<file path="config.mk">
export PLATFORM = ihp-sg13g2
export DESIGN_NAME = tictactoe_move_entry
export DESIGN_NICKNAME = d
export VERILOG_FILES = /design/src/rtl/tictactoe_move_entry.sv
export SDC_FILE = /design/constraint.sdc
export NUM_CORES = 1
export LEC_CHECK = 0
export BUFFER_PORTS_ARGS = -buffer_cell sg13g2_buf_1
export CAP_MARGIN = 20
export CORE_MARGIN = 18
export CORE_UTILIZATION = 55
export CTS_CLUSTER_DIAMETER = 150
export DETAILED_ROUTE_END_ITERATION = 12
export GPL_ROUTABILITY_DRIVEN = 0
export PLACE_DENSITY = 0.77
export SLEW_MARGIN = 20
export SYNTH_ARGS = -nofsm -noshare
export SYNTH_HDL_FRONTEND = slang
export SYNTH_SLANG_ARGS = --single-unit
</file>
<file path="constraint.sdc">
create_clock -name clk -period 1.55 [get_ports clk]
set_clock_uncertainty 0.1 [all_clocks]
set_input_delay 0.155 -clock clk [delete_from_list [all_inputs] [get_ports clk]]
set_output_delay 0.155 -clock clk [all_outputs]
set_load 0.005 [all_outputs]
</file>
<file path="src/rtl/tictactoe_move_entry.sv">
// tictactoe_move_entry
//   Input stage for the tic-tac-toe game core. Five raw push-buttons are
//   synchronised and debounced. Debounced press events move a 0..2 cursor,
//   and a select press produces a single-cycle enter strobe. The cursor is
//   frozen around the strobe so the core samples the position the player
//   confirmed.
//
// Ports
//   clk        in   system clock, rising edge
//   rst        in   asynchronous active-high reset
//   btn_up     in   raw button, row-1
//   btn_down   in   raw button, row+1
//   btn_left   in   raw button, column-1
//   btn_right  in   raw button, column+1
//   btn_sel    in   raw button, confirm move
//   game_over  in   high while the core reports a result; blocks enter
//   row        out  cursor row, 0..2
//   column     out  cursor column, 0..2
//   enter      out  one-cycle move strobe
//
// Build option
//   CURSOR_WRAP_EN  defined: cursor wraps at the board edges (2+1->0, 0-1->2)
//                   undefined: cursor saturates (2+1->2, 0-1->0)

module tictactoe_move_entry #(
  parameter int DEBOUNCE_CYCLES = 4,
  parameter int CNT_W           = 4
) (
  input  logic       clk,
  input  logic       rst,
  input  logic       btn_up,
  input  logic       btn_down,
  input  logic       btn_left,
  input  logic       btn_right,
  input  logic       btn_sel,
  input  logic       game_over,
  output logic [1:0] row,
  output logic [1:0] column,
  output logic       enter
);

  localparam int NB     = 5;
  localparam int B_UP   = 0;
  localparam int B_DOWN = 1;
  localparam int B_LEFT = 2;
  localparam int B_RGT  = 3;
  localparam int B_SEL  = 4;

  // The counter value seen on the last disagreeing sample before the flip.
  localparam logic [CNT_W-1:0] CNT_LAST = CNT_W'(DEBOUNCE_CYCLES - 1);

  typedef enum logic [1:0] {
    S_IDLE  = 2'd0,
    S_PULSE = 2'd1,
    S_WAIT  = 2'd2
  } sel_state_e;

  logic [NB-1:0]    btn_raw;
  logic [NB-1:0]    sync0_q, sync0_d;
  logic [NB-1:0]    sync1_q, sync1_d;
  logic [NB-1:0]    deb_q, deb_d;
  logic [NB-1:0]    press_q, press_d;
  logic [CNT_W-1:0] cnt_q [NB];
  logic [CNT_W-1:0] cnt_d [NB];

  logic [1:0]       row_q, row_d;
  logic [1:0]       col_q, col_d;
  sel_state_e       state_q, state_d;
  logic             enter_q, enter_d;
  logic             take_sel;
  logic             move_ok;

  assign btn_raw = {btn_sel, btn_right, btn_left, btn_down, btn_up};

  function automatic logic [1:0] cur_inc(input logic [1:0] v);
`ifdef CURSOR_WRAP_EN
    return (v == 2'd2) ? 2'd0 : v + 2'd1;
`else
    return (v == 2'd2) ? 2'd2 : v + 2'd1;
`endif
  endfunction

  function automatic logic [1:0] cur_dec(input logic [1:0] v);
`ifdef CURSOR_WRAP_EN
    return (v == 2'd0) ? 2'd2 : v - 2'd1;
`else
    return (v == 2'd0) ? 2'd0 : v - 2'd1;
`endif
  endfunction

  // Synchronisers and debouncers. press_d marks the cycle the debounced
  // level rises; it is registered so the event lives for exactly one cycle.
  always_comb begin
    sync0_d = btn_raw;
    sync1_d = sync0_q;
    deb_d   = deb_q;
    press_d = '0;
    for (int i = 0; i < NB; i++) begin
      cnt_d[i] = '0;
      if (sync1_q[i] != deb_q[i]) begin
        if (cnt_q[i] == CNT_LAST) begin
          deb_d[i]   = sync1_q[i];
          press_d[i] = sync1_q[i];
        end else begin
          cnt_d[i] = cnt_q[i] + CNT_W'(1);
        end
      end
    end
  end

  // A sel press taken in IDLE wins over any move in the same cycle, and the
  // cursor stays frozen through PULSE so enter reports the pressed position.
  assign take_sel = (state_q == S_IDLE) && press_q[B_SEL] && !game_over;
  assign move_ok  = (state_q != S_PULSE) && !take_sel;

  always_comb begin
    row_d = row_q;
    col_d = col_q;
    if (move_ok) begin
      if (press_q[B_DOWN] && !press_q[B_UP])
        row_d = cur_inc(row_q);
      else if (press_q[B_UP] && !press_q[B_DOWN])
        row_d = cur_dec(row_q);
      if (press_q[B_RGT] && !press_q[B_LEFT])
        col_d = cur_inc(col_q);
      else if (press_q[B_LEFT] && !press_q[B_RGT])
        col_d = cur_dec(col_q);
    end
  end

  always_comb begin
    state_d = state_q;
    enter_d = 1'b0;
    case (state_q)
      S_IDLE: begin
        if (take_sel) begin
          state_d = S_PULSE;
          enter_d = 1'b1;
        end
      end
      S_PULSE: state_d = S_WAIT;
      S_WAIT:  if (!deb_q[B_SEL]) state_d = S_IDLE;
      default: state_d = S_IDLE;
    endcase
  end

  always_ff @(posedge clk or posedge rst) begin
    if (rst) begin
      sync0_q <= '0;
      sync1_q <= '0;
      deb_q   <= '0;
      press_q <= '0;
      for (int i = 0; i < NB; i++) cnt_q[i] <= '0;
      row_q   <= 2'd0;
      col_q   <= 2'd0;
      state_q <= S_IDLE;
      enter_q <= 1'b0;
    end else begin
      sync0_q <= sync0_d;
      sync1_q <= sync1_d;
      deb_q   <= deb_d;
      press_q <= press_d;
      for (int i = 0; i < NB; i++) cnt_q[i] <= cnt_d[i];
      row_q   <= row_d;
      col_q   <= col_d;
      state_q <= state_d;
      enter_q <= enter_d;
    end
  end

  assign row    = row_q;
  assign column = col_q;
  assign enter  = enter_q;

endmodule
</file>
==> results.md, run 1 <==
- Slew Limit Fails: 0
- Iteration-0 DRC count of the detailed router: 54
- Total die area: 0.0132 mm^2
- Critical path startpoint category: register
- Synth area leaders: dfrbpq_1 67%, nor2_1 4.2%, xnor2_1 4.2%
- H-Tree Level Count: 3
- Mean post-synth cell area: 21.2 um^2
- Metal4 wire len: 148 um
- Worst-Margin Slew: 0.222 ns
- Top_reg_cell synth: dfrbpq_1
- Fin cells: 196
- Post-DR wirelength/cell: 22.0 um
- Nets@finish: 205
- Vias in the first global route: 1226
- Via/cell ratio: 6.07
- Max_slew headroom: 91.1%
- TNS Setup: 0 ns
- Cell area power density: 769 mW/mm^2
- DRC: 0
- I/O pins: 13
- Total core area: 0.00591 mm^2
- Crit-path max FO: 4
- Cell Count Post-Placement: 181
- Syn nets: 170
- VDD IR max: 3990 uV
- First-pass GRT wire length: 7.06 mm
- CTS tree: built
- Die extent in x: 115 um
- # fillers: 274
- Fin. Hold Viols: 0
- Layout cell share with drive strength beyond 1: 6.63%
- Minimum clock period: 0.929 ns
- Clock sink count: 47
- Vias after detailed routing: 1190
- Total CTS buffers: 9
- Largest net degree at the start of global routing: 9
- Total Wirelength: 4.30 mm
- Hold Path Class: input pin to register
- Initial Utilization: 57.9%
- Synth top cells by count: 47 x dfrbpq_1, 20 x nor2_1, 12 x nand3_1, 12 x nor3_1, 10 x xnor2_1
- Tap Count: 0
- First-pass detailed-route iteration total: 4
- Utilization after layout: 64.0%
- Final setup viols: 0
- Seq/Total Area, Yosys: 67.2%
- Crit Path Category: register to register
- Cts repair resizes: 0
- CP Capture Type: register
- Worst Path Arrival: 0.93 ns
- RSZ-0062 raised after global routing: false
- Post-DP HPWL: 3.41 mm
- CP required: 1.55 ns
- IO buf count: 12
- Yosys reg bits: 47
- Gr ovfl total: 0
- Die Ht: 115 um
- Leading area contributor after synthesis: dfrbpq_1
- Worst Setup Slack, final: 0.621 ns
- Status: finished clean
- Overall Global Routing Usage: 4.93%
- Yosys cell types: 20
- Antenna viol nets, final: 0
- Dpl ws: 0.531 ns
- Max-Cap Viols: 0
- Post-Syn Instances: 162
- Highest Signal Layer: Metal4
- Ant diodes: 0
- Max Clk Rate: 1.08 GHz
- Initial antenna violation count: 0
- Worst-path clk slew: 0.04 ns
- Worst-Skew Late Latency: 0.22 ns
- Leakage Power: 155 nW
- Root Buffer: buf_4
- Max-fanout violation count: 0
- Final period utilization: 60.0%
- Top-area cell type share of the netlist area: 67.2%
- Synth warnings: 1
- DR WL Metal3: 1.67 mm
- Rows: 20
- Synthesis-to-layout area growth: 10.5%
- Count leader, synth: dfrbpq_1
- CTS max path bufs: 2
- Metal2 Wirelength: 2.49 mm
- Cell area after synthesis: 0.00343 mm^2
==> cell type report <==
class	count	area, um^2	share of cell area, %
clock buffers	9	131	3.45
clock inverters	1	5.44	0.144
inverters	9	49.0	1.29
multi-input cells	106	1080	28.4
flip-flops and latches	47	2300	60.8
repair buffers	24	223	5.89
==> sequential cells by signal, indices dropped and copies added, names as in the netlist <==
register  count
row           2
deb_q         5
sync1_q       5
press_q       5
cnt_q        20
state_q       2
enter         1
column        2
sync0_q       5
==> path summary, 6_finish.rpt <==
kind	startpoint	endpoint	slack, ns	cells after the start
max reg2reg	cnt_q[8]	deb_q[2]	0.62	3
min in group asynchronous	rst	sync0_q[0]	0.13	2
min	game_over	enter	0.04	3
max in group asynchronous	rst	deb_q[3]	0.76	4
max	cnt_q[8]	deb_q[2]	0.62	3
min reg2reg	sync0_q[1]	sync1_q[1]	0.10	0
==> metal layers <==
layer,GRT usage [%],vias to the layer above
Metal3,7.26,24
Metal4,0.110,0
Metal5,0,-
Metal2,13.1,518
Metal1,-,648
==> power breakdown <==
| group | switching [mW] | total, mW | internal [mW] |
|---|---|---|---|
| sequential | 0.147 | 2.11 | 1.96 |
| combinational | 0.176 | 0.356 | 0.180 |
| clock | 0.233 | 0.448 | 0.215 |
| total | 0.556 | 2.91 | 2.36 |
==> critical path, stage by stage, from the launching register on <==
cell and delay [ns]:
dfrbpq_1 0.23, nand2_1 0.10, nor3_1 0.18, mux2_1 0.21
==> what timing repair did <==
action                                 4_1_cts  5_1_grt
endpoints found under the hold margin        5        0
hold buffers                                 5        0
setup buffers                                0        0
==> cell usage in the layout, fill, tap and decap left out <==
| cell | count |
|---|---|
| nor2_1 | 20 |
| nand2_1 | 7 |
| buf_2 | 2 |
| buf_4 | 9 |
| xor2_1 | 5 |
| nand2b_1 | 4 |
| inv_1 | 10 |
| a21oi_2 | 1 |
| a21o_1 | 1 |
| nand2b_2 | 1 |
| xnor2_1 | 10 |
| nor2b_1 | 5 |
| dfrbpq_1 | 47 |
| dlygate4sd3_1 | 5 |
| nand4_1 | 2 |
| nor3_1 | 12 |
| nand3b_1 | 2 |
| a21oi_1 | 7 |
| mux2_1 | 5 |
| o21ai_1 | 5 |
| nand3_1 | 12 |
| or4_1 | 2 |
| and2_1 | 5 |
| buf_1 | 17 |
==> cells by family after synthesis <==
logic type	Yosys count	share of synthesized area, %
mux	5	2.65
buf+inv	9	1.43
xor+xnor	15	6.35
compound gates	14	3.97
flops	47	67.2
simple gates	72	18.4
==> metrics by stage <==
| stage | hold WS, ns | power [mW] | instance area [um^2] |
|---|---|---|---|
| after floorplan | 0.0836 | 2.35 | 3430 |
| after global placement | 0.0841 | 2.44 | 3570 |
| after detailed placement | 0.0855 | 2.48 | 3570 |
| after CTS | 0.0331 | 2.93 | 3790 |
| after global routing | 0.0230 | 3.04 | 3790 |
| final | 0.0415 | 2.91 | 3790 |
(Power assumes the default switching activity.)
==> run 2: changes to the inputs <==
==> constraint.sdc (replaced) <==
create_clock -name clk -period 1 [get_ports clk]
set_clock_uncertainty 0.1 [all_clocks]
set_input_delay 0.1 -clock clk [delete_from_list [all_inputs] [get_ports clk]]
set_output_delay 0.1 -clock clk [all_outputs]
set_load 0.005 [all_outputs]
==> results.md, run 2 (synthesis results as in run 1) <==
- Status: finished clean (unchanged)
- Vias after detailed routing: 1173 (was 1190)
- Synthesis-to-layout area growth: 12.0% (was 10.5%)
- Metal4 wire len: 67 um (was 148 um)
- Antenna viol nets, final: 0 (unchanged)
- Cell area power density: 1180 mW/mm^2 (was 769 mW/mm^2)
- CTS tree: built (unchanged)
- Overall Global Routing Usage: 4.73% (was 4.93%)
- Post-DP HPWL: 2.94 mm (was 3.41 mm)
- TNS Setup: 0 ns (unchanged)
- Die Ht: 115 um (unchanged)
- Fin area: 0.00384 mm^2 (was 0.00379 mm^2)
- Total Wirelength: 4.05 mm (was 4.30 mm)
- CTS max path bufs: 2 (unchanged)
- Max-Cap Viols: 0 (unchanged)
- Max-fanout violation count: 0 (unchanged)
- Final period utilization: 90.2% (was 60.0%)
- Clock share of power: 15.5% (was 15.4%)
- Via/cell ratio: 5.84 (was 6.07)
- Initial antenna violation count: 0 (unchanged)
- Largest net degree at the start of global routing: 9 (unchanged)
- Worst Path Arrival: 0.89 ns (was 0.93 ns)
- CP required: 0.98 ns (was 1.55 ns)
- H-Tree Level Count: 3 (unchanged)
- CP Capture Type: register (unchanged)
- Final setup viols: 0 (unchanged)
- Biggest register: cnt_q (unchanged)
- Max reg flops: 20 (unchanged)
- Multi-input combinational cell area: 0.00108 mm^2 (unchanged)
- Layout cell share with drive strength beyond 1: 6.97% (was 6.63%)
- Post-DR wirelength/cell: 20.2 um (was 22.0 um)
- Internal Power: 3.66 mW (was 2.36 mW)
- # fillers: 277 (was 274)
- Slew Limit Fails: 0 (unchanged)
- Total CTS buffers: 9 (unchanged)
- Ant diodes: 0 (unchanged)
- DRC: 0 (unchanged)
- VDD IR max: 5520 uV (was 3990 uV)
- Cell Count Post-Placement: 182 (was 181)
- Crit-path max FO: 6 (was 4)
- First-pass detailed-route iteration total: 4 (unchanged)
- Worst Setup Slack, final: 0.0979 ns (was 0.621 ns)
- Reg power frac: 72.2% (was 72.4%)
- Max_slew headroom: 91.3% (was 91.1%)
- Tap Count: 0 (unchanged)
- Iteration-0 DRC count of the detailed router: 28 (was 54)
- Max Clk Rate: 1.11 GHz (was 1.08 GHz)
- Net Switching: 0.852 mW (was 0.556 mW)
- Hold Path Class: input pin to asynchronous set/reset pin (was input pin to register)
- DR WL Metal3: 1.63 mm (was 1.67 mm)
- Leading cell type in the layout, fill and taps excluded: dfrbpq_1 (unchanged)
- Combinational Power Share: 12.3% (was 12.2%)
- Total core area: 0.00591 mm^2 (unchanged)
- R2r startpoint: state_q[0] (was cnt_q[8])
- R2R cell count: 4 (was 3)
- Worst r2r dst: row[1] (was deb_q[2])
- Critical path startpoint category: register (unchanged)
- Metal2 Wirelength: 2.36 mm (was 2.49 mm)
- Gr ovfl total: 0 (unchanged)
- Clock sink count: 47 (unchanged)
- Die extent in x: 115 um (unchanged)
- Leakage Power: 152 nW (was 155 nW)
- Total die area: 0.0132 mm^2 (unchanged)
- First-pass GRT wire length: 6.73 mm (was 7.06 mm)
- Worst-path clk slew: 0.04 ns (about the same)
- Rows: 20 (unchanged)
- Utilization after layout: 64.9% (was 64.0%)
- Root Buffer: buf_4 (unchanged)
- Crit Path Category: register to register (unchanged)
- DP Area: 0.00358 mm^2 (was 0.00357 mm^2)
- Fin cells: 201 (was 196)
- Sw Ratio: 18.9% (was 19.1%)
- Commonest cells after routing, fill and taps aside: 47 x dfrbpq_1, 21 x buf_1, 20 x nor2_1, 12 x nand3_1, 12 x nor3_1 (was 47 x dfrbpq_1, 20 x nor2_1, 17 x buf_1, 12 x nand3_1, 12 x nor3_1)
- Nets@finish: 210 (was 205)
- CP Capture Point: row[1] (was deb_q[2])
- Worst Setup SP: state_q[0] (was cnt_q[8])
- Minimum clock period: 0.902 ns (was 0.929 ns)
- IO buf count: 12 (unchanged)
- I/O pins: 13 (unchanged)
- Register Area: 0.00230 mm^2 (unchanged)
- Worst-Margin Slew: 0.218 ns (was 0.222 ns)
- Worst-Skew Late Latency: 0.22 ns (about the same)
- Fin. Hold Viols: 0 (unchanged)
- Dpl ws: 0.0862 ns (was 0.531 ns)
- Vias in the first global route: 1158 (was 1226)
- Initial Utilization: 57.9% (unchanged)
- Reg2Reg Setup Slack: 0.1 ns (was 0.62 ns)
run 2: changes by cell type in the layout (fill, tap and decap cells not counted):
cell	change
inv_1	-1
buf_2	-1
buf_4	+1
buf_1	+4
dlygate4sd2_1	+1
inv_2	+1
run 2: area by class of cell:
type	instances	share of cell area, %
clock buffers	9	3.40
clock inverters	1	0.142
inverters	9	1.32
multi-input cells	106	28.0
flip-flops and latches	47	60.0
repair buffers	29	7.09
run 2: critical path: stages, from the launching register on:
cell and delay (ns):
dfrbpq_1 0.20, inv_1 0.08, a21oi_2 0.14, or4_1 0.12, nand4_1 0.12
run 2: how the worst min path moves through the flow:
stage	startpoint	to	slack, ns
2_1_floorplan	btn_up	sync0_q[0]	0.03
3_3_place_gp	sync0_q[4]	sync1_q[4]	0.08
3_5_place_dp	btn_down	sync0_q[1]	0.08
4_1_cts	rst	cnt_q[6]	0.01
5_1_grt	rst	cnt_q[6]	0.002
6_report	rst	cnt_q[6]	0.02
run 2: metal layers:
metal / global-route usage [%] / share of wire (%)
Metal2: 12.7 / 58
Metal5: 0 / 0
Metal3: 6.95 / 40
Metal4: 0 / 1.7
run 2: metrics by stage:
stage / total power, mW / hold slack [ns]
final: 4.51 / 0.0181
after global routing: 4.72 / 0.00220
after CTS: 4.55 / 0.0114
after detailed placement: 3.83 / 0.0840
after global placement: 3.77 / 0.0836
after floorplan: 3.64 / 0.0322
run 2: power groups by stage:
| stage | Clock (mW) | Sequential [mW] | Combinational, mW |
|---|---|---|---|
| final | 0.700 | 3.26 | 0.556 |
| after global routing | 0.798 | 3.28 | 0.633 |
| after CTS | 0.729 | 3.25 | 0.561 |
| after detailed placement | 0 | 3.29 | 0.542 |
| after global placement | 0 | 3.26 | 0.512 |
| after floorplan | 0 | 3.24 | 0.406 |
run 2: what timing repair did:
item | CTS | global route
resized for setup | 0 | 1
hold buffers | 6 | 0
setup buffers | 0 | 3
endpoints found under the setup margin | 0 | 2
hold endpoints to repair | 7 | 0
==> run 3: changes to the inputs <==
--- a/config.mk
+++ b/config.mk
@@ -5,6 +5,7 @@
 export SDC_FILE = /design/constraint.sdc
 export NUM_CORES = 1
 export LEC_CHECK = 0
+export ABC_AREA = 1
 export BUFFER_PORTS_ARGS = -buffer_cell sg13g2_buf_1
 export CAP_MARGIN = 20
 export CORE_MARGIN = 18
@@ -13,6 +14,7 @@
 export DETAILED_ROUTE_END_ITERATION = 12
 export GPL_ROUTABILITY_DRIVEN = 0
 export PLACE_DENSITY = 0.77
+export SETUP_SLACK_MARGIN = 0.3
 export SLEW_MARGIN = 20
 export SYNTH_ARGS = -nofsm -noshare
 export SYNTH_HDL_FRONTEND = slang
==> results.md, run 3 <==
- Crit-path max FO: 5 (was 6)
- Utilization after layout: 70.2% (was 64.9%)
- Worst Setup Slack, final: 0.191 ns (was 0.0979 ns)
- Synth area leaders: dfrbpq_1 64%, nand2_1 4.9%, nand2_2 4.2% (was dfrbpq_1 67%, nor2_1 4.2%, xnor2_1 4.2%)
- # fillers: 285 (was 277)
- Worst Setup SP: row[1] (was state_q[0])
- Vias after detailed routing: 1443 (was 1173)
- Synth warnings: 1 (unchanged)
- H-Tree Level Count: 3 (unchanged)
- Yosys reg bits: 47 (unchanged)
- Critical-path top delay cell: dfrbpq_2 (was dfrbpq_1)
- Die Ht: 117 um (was 115 um)
- Nets@finish: 272 (was 210)
- CTS max path bufs: 2 (unchanged)
- Leakage Power: 149 nW (was 152 nW)
- R2r startpoint: row[1] (was state_q[0])
- Crit Path Category: register to register (unchanged)
- DRC: 0 (unchanged)
- Critical path startpoint category: register (unchanged)
- I/O pins: 13 (unchanged)
- Root Buffer: buf_4 (unchanged)
- CP peak stage delay: 0.21 ns (was 0.20 ns)
- Critical path, cell by cell: nor2_1, nor2_2, buf_1, a21oi_1, nand2_1, nand2_1 (was inv_1, a21oi_2, or4_1, nand4_1)
- Worst-path clk slew: 0.05 ns (was 0.04 ns)
- Leading area contributor after synthesis: dfrbpq_1 (unchanged)
- Crit path buf inv count: 1 (unchanged)
- Gr ovfl total: 0 (unchanged)
- Count leader, synth: dfrbpq_1 (unchanged)
- Max-Cap Viols: 0 (unchanged)
- Max-fanout violation count: 0 (unchanged)
- Status: finished clean (unchanged)
- Metal2 Wirelength: 3.27 mm (was 2.36 mm)
- RSZ-0062 raised after global routing: true
- Layout cell share with drive strength beyond 1: 41.0% (was 6.97%)
- Initial Utilization: 56.4% (was 57.9%)
- CTS tree: built (unchanged)
- Mean post-synth cell area: 19.1 um^2 (was 21.2 um^2)
- Largest net degree at the start of global routing: 9 (unchanged)
- Slew Limit Fails: 0 (unchanged)
- Fin area: 0.00447 mm^2 (was 0.00384 mm^2)
- Final setup viols: 0 (unchanged)
- CP required: 1.02 ns (was 0.98 ns)
- Fin. Hold Viols: 0 (unchanged)
- Synth top cells by count: 47 x dfrbpq_1, 24 x nand2_1, 20 x nor2_1, 16 x inv_1, 14 x nand2_2 (was 47 x dfrbpq_1, 20 x nor2_1, 12 x nand3_1, 12 x nor3_1, 10 x xnor2_1)
- Rows: 21 (was 20)
- Iteration-0 DRC count of the detailed router: 144 (was 28)
- Dpl ws: 0.220 ns (was 0.0862 ns)
- TNS Setup: 0 ns (unchanged)
- Antenna viol nets, final: 0 (unchanged)
- Post-Syn Instances: 188 (was 162)
- Yosys cell types: 18 (was 20)
- Hold_sp: game_over
- Synthesis-to-layout area growth: 24.4% (was 12.0%)
- Initial antenna violation count: 0 (unchanged)
- Post-DR wirelength/cell: 20.2 um (about the same)
- Cell area power density: 1090 mW/mm^2 (was 1180 mW/mm^2)
- Top_reg_cell synth: dfrbpq_1 (unchanged)
- Total Wirelength: 5.42 mm (was 4.05 mm)
- CP most frequent cell: nand2_1
- Max_slew headroom: 90.5% (was 91.3%)
- Tap Count: 0 (unchanged)
- Family with the most delay on the worst path: simple AND/OR/NAND/NOR gates (unchanged)
- Worst-Margin Slew: 0.239 ns (was 0.218 ns)
- Via/cell ratio: 5.38 (was 5.84)
- Biggest register: cnt_q (unchanged)
- Leading cell type in the layout, fill and taps excluded: buf_1 (was dfrbpq_1)
- Vias in the first global route: 1419 (was 1158)
- Total die area: 0.0136 mm^2 (was 0.0132 mm^2)
- DR WL Metal3: 2.03 mm (was 1.63 mm)
- Minimum clock period: 0.809 ns (was 0.902 ns)
- Seq/Total Area, Yosys: 64.1% (was 67.2%)
- Total core area: 0.00636 mm^2 (was 0.00591 mm^2)
- Max reg flops: 20 (unchanged)
- IO buf count: 12 (unchanged)
- Grt peak-use layer: Metal2 (unchanged)
- VDD IR max: 10200 uV (was 5520 uV)
- Grt Metal4 use: 0% (unchanged)
- First-pass GRT wire length: 8.14 mm (was 6.73 mm)
- Cell area after synthesis: 0.00359 mm^2 (was 0.00343 mm^2)
- Grt Metal2 use: 15.1% (was 12.7%)
- Max Clk Rate: 1.24 GHz (was 1.11 GHz)
- DP Area: 0.00375 mm^2 (was 0.00358 mm^2)
- Worst-Skew Late Latency: 0.23 ns (was 0.22 ns)
- CP Capture Type: register (unchanged)
- Commonest cells after routing, fill and taps aside: 55 x buf_1, 29 x dfrbpq_2, 20 x nand2_2, 18 x nand2_1, 18 x dfrbpq_1 (was 47 x dfrbpq_1, 21 x buf_1, 20 x nor2_1, 12 x nand3_1, 12 x nor3_1)
- Ant diodes: 0 (unchanged)
- Final period utilization: 80.9% (was 90.2%)
- Grt Metal3 use: 7.31% (was 6.95%)
- Metal4 wire len: 122 um (was 67 um)
- Top-area cell type share of the netlist area: 64.1% (was 67.2%)
- Worst Path Arrival: 0.83 ns (was 0.89 ns)
- Clock sink count: 47 (unchanged)
- Die extent in x: 117 um (was 115 um)
- First-pass detailed-route iteration total: 4 (unchanged)
- Post-DP HPWL: 3.27 mm (was 2.94 mm)
- Syn nets: 196 (was 170)
- Overall Global Routing Usage: 5.34% (was 4.73%)
- Hold Path Class: input pin to register (was input pin to asynchronous set/reset pin)
- Total CTS buffers: 9 (unchanged)
[run 3: cell types whose count changed in the layout (fill, tap and decap cells not counted), sizes merged, moves of 6 or more]
cell / previous run / this run
nand2: 7 / 38
nor2: 20 / 29
nand3: 12 / 2
xnor2: 10 / 4
inv: 10 / 23
buf: 32 / 73
[run 3: stage by stage]
stage          hold slack, ns  instances  power (mW)
3_3_place_gp           0.0840        208        3.68
2_1_floorplan          0.0322        188        3.58
4_1_cts                0.0543        248        4.67
3_5_place_dp           0.0838        208        3.74
6_report               0.0660        268        4.85
5_1_grt                0.0524        268        5.05
[run 3: final timing paths]
| check | cells past startpoint | endpoint | slack [ns] |
|---|---|---|---|
| max in group asynchronous | 3 | sync1_q[1] | 0.40 |
| worst max register to register | 6 | row[0] | 0.19 |
| worst max-delay path | 6 | row[0] | 0.19 |
| worst min register to register | 0 | sync1_q[2] | 0.10 |
| worst min-delay path | 5 | state_q[0] | 0.07 |
| min in group asynchronous | 3 | press_q[1] | 0.08 |
[run 3: metal layers]
metal	part of all wire (%)	vias to the layer above
Metal5	0	-
Metal4	2.3	0
Metal1	-	778
Metal3	37	27
Metal2	60	638
[run 3: timing repair]
item,in CTS,in global routing
pin swaps,18,17
setup endpoints to repair,33,40
resized for setup,33,23
endpoints found under the hold margin,6,0
gates cloned,0,0
hold buffers,6,0
setup buffers,19,20
[run 3: worst register-to-register path, stage delays in order, from the launching register on]
cell and delay [ns]:
dfrbpq_2 0.21, nor2_1 0.08, nor2_2 0.05, buf_1 0.07, a21oi_1 0.09, nand2_1 0.07
nand2_1 0.03
[run 3: cells by family (layout without fill, tap and decap cells)]
group                  count (synthesis)  after routing  share of synthesized area [%]
XOR/XNOR                               9              9                           3.64
AO/OA/AOI/OAI                         15             15                           3.79
flip-flops                            47             47                           64.1
buffers and inverters                 22            102                           3.64
AND/OR/NAND/NOR                       95             95                           24.8
[run 3: power breakdown]
group | switching, mW | internal, mW
sequential | 0.162 | 3.05
combinational | 0.454 | 0.376
clock | 0.411 | 0.390
total | 1.03 | 3.82
[run 3: cell type report]
| class | count | area, um^2 | area share, % |
|---|---|---|---|
| inverters | 22 | 143 | 3.21 |
| repair buffers | 65 | 548 | 12.3 |
| clock inverters | 1 | 5.44 | 0.122 |
| clock buffers | 14 | 167 | 3.74 |
| multi-input cells | 119 | 1250 | 27.9 |
| flip-flops and latches | 47 | 2360 | 52.7 |
